File: src/rtl/inst_fetch_cache.sv
// Direct-mapped instruction cache for the CPU fetch port with a single-outstanding
// refill engine; drives a NOP (zero) whenever the fetched word is not yet available.
module inst_fetch_cache #(
    parameter int LINES      = 16,
    parameter int LINE_WORDS = 4
) (
    input  logic        clk,
    input  logic        reset,
    input  logic [31:0] pc,
    output logic [31:0] inst,
    output logic        instReady,
    output logic        memReq,
    output logic [31:0] memAddr,
    input  logic [31:0] memData,
    input  logic        memReady,
    output logic [31:0] missCount
);
    localparam int OFF = $clog2(LINE_WORDS);
    localparam int IDX = $clog2(LINES);
    localparam int TAG = 30 - OFF - IDX;
    localparam int LA  = 30 - OFF;

    typedef enum logic {IDLE, REFILL} stateT;

    stateT            stateReg, stateNext;
    logic [OFF-1:0]   cntReg, cntNext;
    logic [LA-1:0]    lineReg, lineNext;
    logic [31:0]      missReg, missNext;
    logic [LINES-1:0] validReg, validNext;
    logic             dataWe, tagWe;

    logic [31:0]      dataArr [LINES*LINE_WORDS];
    logic [TAG-1:0]   tagArr  [LINES];

    logic [OFF-1:0]   pcOff;
    logic [IDX-1:0]   pcIdx;
    logic [TAG-1:0]   pcTag;
    logic [IDX-1:0]   lineIdx;
    logic [TAG-1:0]   lineTag;
    logic             hit;
    logic             lastWord;
    logic             unusedPcBits;

    assign pcOff        = pc[2 +: OFF];
    assign pcIdx        = pc[2+OFF +: IDX];
    assign pcTag        = pc[31 -: TAG];
    assign unusedPcBits = ^pc[1:0];
    // lineReg holds the line address (pc[31:2+OFF]); its low bits are the index.
    assign lineIdx      = lineReg[IDX-1:0];
    assign lineTag      = lineReg[LA-1:IDX];
    assign lastWord     = (cntReg == OFF'(LINE_WORDS - 1));

    assign hit       = (stateReg == IDLE) && validReg[pcIdx] && (tagArr[pcIdx] == pcTag);
    assign instReady = hit;
    assign inst      = hit ? dataArr[{pcIdx, pcOff}] : 32'h0;
    assign memReq    = (stateReg == REFILL);
    assign memAddr   = memReq ? {lineReg, cntReg, 2'b00} : 32'h0;
    assign missCount = missReg;

    always_comb begin
        stateNext = stateReg;
        cntNext   = cntReg;
        lineNext  = lineReg;
        missNext  = missReg;
        validNext = validReg;
        dataWe    = 1'b0;
        tagWe     = 1'b0;
        case (stateReg)
            IDLE: begin
                if (!hit) begin
                    // Invalidate up front so an interrupted refill never leaves a stale hit.
                    lineNext         = pc[31:2+OFF];
                    cntNext          = '0;
                    missNext         = missReg + 32'd1;
                    validNext[pcIdx] = 1'b0;
                    stateNext        = REFILL;
                end
            end
            REFILL: begin
                if (memReady) begin
                    dataWe = 1'b1;
                    if (lastWord) begin
                        tagWe              = 1'b1;
                        validNext[lineIdx] = 1'b1;
                        stateNext          = IDLE;
                    end else begin
                        cntNext = cntReg + OFF'(1);
                    end
                end
            end
            default: stateNext = IDLE;
        endcase
    end

    always_ff @(posedge clk or posedge reset) begin
        if (reset) begin
            stateReg <= IDLE;
            cntReg   <= '0;
            lineReg  <= '0;
            missReg  <= 32'h0;
        end else begin
            stateReg <= stateNext;
            cntReg   <= cntNext;
            lineReg  <= lineNext;
            missReg  <= missNext;
        end
    end

    genvar gi;
    generate
        for (gi = 0; gi < LINES; gi++) begin : gValid
            always_ff @(posedge clk or posedge reset) begin
                if (reset) validReg[gi] <= 1'b0;
                else       validReg[gi] <= validNext[gi];
            end
        end
    endgenerate

    // Data and tag storage carry no reset; the valid bits alone qualify them.
    always_ff @(posedge clk) begin
        if (dataWe) dataArr[{lineIdx, cntReg}] <= memData;
        if (tagWe)  tagArr[lineIdx]            <= lineTag;
    end

endmodule

File: config.mk
export PLATFORM = ihp-sg13g2
export DESIGN_NAME = inst_fetch_cache
export DESIGN_NICKNAME = d
export VERILOG_FILES = /design/src/rtl/inst_fetch_cache.sv
export SDC_FILE = /design/constraint.sdc
export NUM_CORES = 2
export LEC_CHECK = 0
export BUFFER_PORTS_ARGS = -buffer_cell sg13g2_buf_2
export CORE_ASPECT_RATIO = 0.6
export CORE_MARGIN = 20
export CORE_UTILIZATION = 30
export DETAILED_ROUTE_END_ITERATION = 6
export PLACE_DENSITY_LB_ADDON = 0.12
export SLEW_MARGIN = 5
export SYNTH_ARGS = -nofsm -noshare
export SYNTH_HDL_FRONTEND = slang
export SYNTH_SLANG_ARGS = --single-unit
export TNS_END_PERCENT = 5
File: constraint.sdc
create_clock -name clk -period 2.4 [get_ports clk]
set_clock_uncertainty 0.1 [all_clocks]
set_input_delay 0.12 -clock clk [delete_from_list [all_inputs] [get_ports clk]]
set_output_delay 0.12 -clock clk [all_outputs]
set_load 0.01 [all_outputs]
# After elaboration in Yosys (flattened, before gate mapping)
# Memories as Yosys holds them, arrays and structs flattened.
# Index checks and enable logic that the tools add are counted.
dict set report totals {
  reg_bits 79
  latch_bits 0
  mem_bits_rw 2432
  romBits 0
  in_bits 67
  out_inout_bits 98
  word_cells 75
  memories 2
}
dict set report classes {
  n_addsub 2
  multipliers 0
  div 0
  order_cmp 4
  n_eq_ne 6
  n_shift 0
  mux 29
  bitwise_logic 5
  reduce_logical 7
}
# memory depth width rd rd_clocked_by_memory_dff wr line_no
set memory_table {}
lappend memory_table {dataArr 64 32 1 0 1 32} ;# logic [31:0] dataArr [LINES*LINE_WORDS];
lappend memory_table {tagArr 16 24 1 0 1 33} ;# logic [TAG-1:0] tagArr [LINES];
# cell count
set op_table {}
lappend op_table {{$mux W32} 2}
lappend op_table {{$mux W16} 3}
lappend op_table {{$add A32 B1 Y32 const B} 1}
lappend op_table {{$pmux W16 S2} 1}
lappend op_table {{$eq A24 B24 Y1} 1}
lappend op_table {{$and A16 B16 Y16} 1}
lappend op_table {{$not A16 Y16} 1}
lappend op_table {{$or A16 B16 Y16} 1}
lappend op_table {{$mux W1} 15}
lappend op_table {{$lt A4 B5 Y1 const B} 2}
lappend op_table {{$demux W1 S4} 2}
lappend op_table {{$ge A4 B1 Y1 const B} 2}
lappend op_table {{$mux W2} 3}
lappend op_table {{$ne A2 B2 Y1 const B} 3}
lappend op_table {{$reduce_and A3 Y1} 2}
lappend op_table {{$bmux W1 S4} 1}
lappend op_table {{$logic_and A1 B1 Y1} 4}
lappend op_table {{$pmux W2 S2} 1}
lappend op_table {{$add A2 B1 Y2 const B} 1}
lappend op_table {{$eq A2 B2 Y1 const B} 1}
lappend op_table {{$ne A2 B1 Y1 const B} 1}
lappend op_table {{$not A1 Y1} 2}
lappend op_table {{$pmux W1 S2} 1}
lappend op_table {{$reduce_and A2 Y1} 1}

# Longest topological paths before layout
dict set report logic_depth {
  ltp_word 8
  mapped_depth 18
}

# Least setup slack after synthesis
# No wires, ideal clock.
dict set report synth_path {
  path_kind {input to register}
  from {in pc[5]}
  to {reg lineReg[0]}
  t_arrival_ps 1698
  slack_ps 482
  stages 16
  cell_sequence {buf_8 > buf_16 > buf_8 > mux4_1 > mux2_1 > a221oi_1 > a22oi_1 > nor4_2 > nand4_1 > buf_4 > inv_4 > buf_16 > nor2_2 > buf_8 > buf_16 > mux2_1}
}
dict set report synth_between {
  elab_chain_len 6
}
# element line_no
set synth_rtl {}
lappend synth_rtl {{start, declared} 9} ;# input logic [31:0] pc,
lappend synth_rtl {{parallel branches: the longest is 3 deep, another holds $mem_v2 Z16 W24} n/a}
lappend synth_rtl {{$logic_and A1 B1 Y1 *} 53} ;# assign hit = (stateReg == IDLE) && validReg[pcIdx] && (tagArr[pcIdx] == pcTag);
lappend synth_rtl {{$not A1 Y1 (no line) *} n/a}
lappend synth_rtl {{$reduce_and A2 Y1 (no line) *} n/a}
lappend synth_rtl {{end signal, assigned} 104} ;# lineReg <= lineNext;
lappend synth_rtl {{end, declared} 27} ;# logic [LA-1:0] lineReg, lineNext;
# Every way passes the cells marked *. The select of a mux whose other input is x is not followed.
# A chain may end at the register's enable or synchronous reset.

# Final worst setup path
dict set report layout_path {
  from {mem tagArr[15][6] (netlist name)}
  to {out inst[31]}
}
dict set report layout_between {
  elab_chain_len 4
}
# element line_no
set layout_rtl {}
lappend layout_rtl {{start, declared} 33}
lappend layout_rtl {{$mem_v2 Z16 W24} n/a}
lappend layout_rtl {{$eq A24 B24 Y1} 53}
lappend layout_rtl {{$logic_and A1 B1 Y1} 53}
lappend layout_rtl {{$mux W32} 55} ;# assign inst = hit ? dataArr[{pcIdx, pcOff}] : 32'h0;
lappend layout_rtl {{end, declared} 10} ;# output logic [31:0] inst,
# No other way between the ends.

==> flow_summary.yaml <==
floorplan:
  tap_cells: 0
  core_region_area_um2: 694000
  die_area_um2: 772000
  rows: 170
  dieWidth_um: 1120
  die_h_um: 689
  start_util: 0.303
  io_pins: 165
sta:
  fmax_mhz: 333
  rsz0062_at_grt: "yes"
  slew_violations: 0
  min_period_ps: 3000
  drv_fanout: 1
  slew_headroom: 0.719
  hold_viol_final: 0
  fin_crit_sh: 1.25
  worst_slack_ps: -602
  setup_violations: 112
  worstMarginPinSlew_ps: 704
place:
  pre_cts_ws_ps: -1550
  dp_hpwl_um: 440000
  gp_congestion: 0.459
  portBuffers: 160
logic_synthesis:
  ys_seq_elements: 2511
  yosys_warnings: 1
  netlist_area_um2: 210000
  synth-seq-area-share: 0.585
  ys_types: 37
  synth_cells: 7472
  synth_area_per_cell_um2: 28.1
cts:
  numCtsBuffers: 387
  cts_tree: "built"
  clock_latency_ps: 480
  htreeDepth: 6
  cts_root_buf: "buf_16"
  cts.path.max_buffers: 4
  clk_pin_slew_ps: 20
  clkSinkCount: 2511
grt:
  grt_overflow: 0
  grt_pass1_vias: 78000
  grt_pass1_wl_um: 781000
  antenna_found_initial: 13
  grt_max_degree: 9
  grt_usage: 0.0932
worst_setup_path:
  arrival_ps: 2780
  critPathMaxFanout: 5
  critPathLaunchType: "flop"
  worstSetupPathType: "flop to output port"
  worstPathRequired_ps: 2180
  endpoint_kind: "output port"
final_layout:
  drive_gt1_frac: 0.130
  fin_util: 0.379
  syn_to_final_growth_pct: 25.1
  nets: 11300
detailed_routing:
  ant_nets: 0
  dr.pass1.iters: 4
  wl_per_cell_um: 51.1
  num_vias: 68200
  totalWireLength_um: 576000
  viasPerCell: 6.06
  drtIter0Drc: 2481
  drc: 0
worst_hold_path:
  hold_class: "flop to flop"
power_and_ir_drop:
  intPower_mw: 117
  pwr-share-seq: 0.585
  p_sw_frac: 0.193
  clkPwrFrac: 0.257
  p_switching_mw: 28.1
  power.leakage_nw: 29000
  power_per_cell_area_nw_per_um2: 552
  power_frac_comb: 0.158
  ir_worst_vdd_mv: 10.6
outcome:
  outcome: "finished, violations left"
  violations: "max-fanout violations, negative setup slack"
job:
  drv_cap: 0
## timing repair
| item | CTS | global route |
|---|---|---|
| pin swaps | 6 | 2 |
| setup endpoints to repair | 120 | 123 |
| hold buffers | 99 | 0 |
| setup buffers | 4 | 2 |
| endpoints found under the hold margin | 1381 | 0 |
| gates resized for setup | 53 | 23 |
| gates cloned | 0 | 0 |
## placed cells by master (no fill, tap or decap), types with 12 or more instances in the layout
cell,synthesis,layout
buf_1,589,733
buf_4,37,203
buf_8,32,325
nand2_1,78,78
a22oi_1,153,153
a221oi_1,22,22
nand3_1,65,65
or2_1,16,15
inv_1,34,35
nor2_1,136,126
tiehi,1,2432
nor2b_1,17,17
mux2_1,2573,2573
dfrbpq_1,2511,2509
xnor2_1,42,42
o21ai_1,47,47
dlygate4sd3_1,0,99
nor2_2,2,12
mux4_1,646,646
buf_16,7,480
a21oi_1,45,36
buf_2,239,420
nand4_1,26,26
nand2b_1,39,39
and2_1,60,59
nor3_1,15,15
## stage by stage
| stage | instance area (um^2) | TNS [ps] | hold slack [ps] | total power, mW | std cells |
|---|---|---|---|---|---|
| 3_5_place_dp | 243000 | -158970 | 176 | 108 | 10800 |
| 4_1_cts | 263000 | -57180 | 0.169 | 146 | 11300 |
| 2_1_floorplan | 228000 | 0 | 149 | 99.2 | 9904 |
| 6_report | 263000 | -28710 | 174 | 145 | 11300 |
| 3_3_place_gp | 243000 | -160360 | 174 | 108 | 10800 |
| 5_1_grt | 263000 | -71610 | 51.5 | 150 | 11300 |
## state kept, by name (all words and copies together), names as in the netlist
signal     count
tagArr       384
missCount     32
memReq         1
dataArr     2048
validReg      16
cntReg         2
lineReg       28
## synth_stat cells (all sizes together)
cell type	number	area, um^2
and4	10	145
dfrbpq	2511	123000
and2	60	544
buf	904	8050
nand2b	39	354
nand3	65	590
or4	1	14.5
o21ai	47	426
nor2	138	1010
or2	16	145
nor3	15	136
tiehi	1	7.26
a21o	7	88.9
mux4	646	24600
nor2b	20	192
xnor2	42	610
nand4	26	283
nor4	7	98.0
inv	37	214
and3	4	50.8
mux2	2573	46700
a22oi	153	1660
a221oi	22	319
xor2	2	29.0
tielo	1	7.26
nand3b	2	25.4
nand2	78	566
a21oi	45	408
## power groups by stage
stage / Combinational, mW / Sequential [mW] / Clock [mW]
after floorplan: 16.7 / 82.5 / 0
after global placement: 22.7 / 85.2 / 0
after detailed placement: 22.8 / 85.4 / 0
after CTS: 23.2 / 84.9 / 37.5
after global routing: 25.0 / 86.1 / 39.1
final: 23.0 / 84.9 / 37.3
## critical path, cell delays in order, from the launching register on
cell      delay, ps
dfrbpq_1        200
mux4_1          190
mux2_1          170
o21ai_1         250
buf_2           150
a21oi_2         100
nor4_2          290
buf_4           190
nand4_1          90
buf_2           130
buf_16          100
buf_1            80
buf_8            80
a21oi_2          90
buf_8           110
buf_8            70
## worst paths after layout
check                                end  slack, ps  depth (start not counted)          start
min reg2reg                missCount[31]        170                          1  missCount[31]
max in group asynchronous  missCount[19]       1310                          5          reset
max reg2reg                  lineReg[22]       -250                         15  tagArr[15][6]
min                        missCount[31]        170                          1  missCount[31]
max                             inst[31]       -600                         15  tagArr[15][6]
min in group asynchronous  missCount[28]        430                          3          reset
## cell type report
cell class,instances,area (um^2)
Clock inverter,1,5.44
Clock buffer,393,17800
Multi-Input combinational cell,4018,79100
Sequential cell,2511,123000
Antenna cell,3,16.3
Fill cell,40800,431000
Tie cell,2434,17700
Inverter,37,238
Timing Repair Buffer,1867,25300
## kinds of logic after synthesis
| kind of cell | Yosys count | share of synthesized area |
|---|---|---|
| AO/OA/AOI/OAI | 274 | 0.0138 |
| AND/OR/NAND/NOR | 481 | 0.0198 |
| other | 2 | 0.0000690 |
| buffers and inverters | 941 | 0.0393 |
| multiplexers | 3219 | 0.339 |
| flip-flops | 2511 | 0.585 |
| XOR/XNOR | 44 | 0.00304 |
## metal layers
metal | vias to the layer above | GRT usage | routed length [um]
Metal4 | 8 | 0.000188 | 3670
Metal2 | 32500 | 0.179 | 251000
Metal3 | 408 | 0.192 | 321000
Metal1 | 35300 | - | -
Metal5 | - | 0.0000388 | 118
No activity file was read; power rests on OpenSTA's default activity.
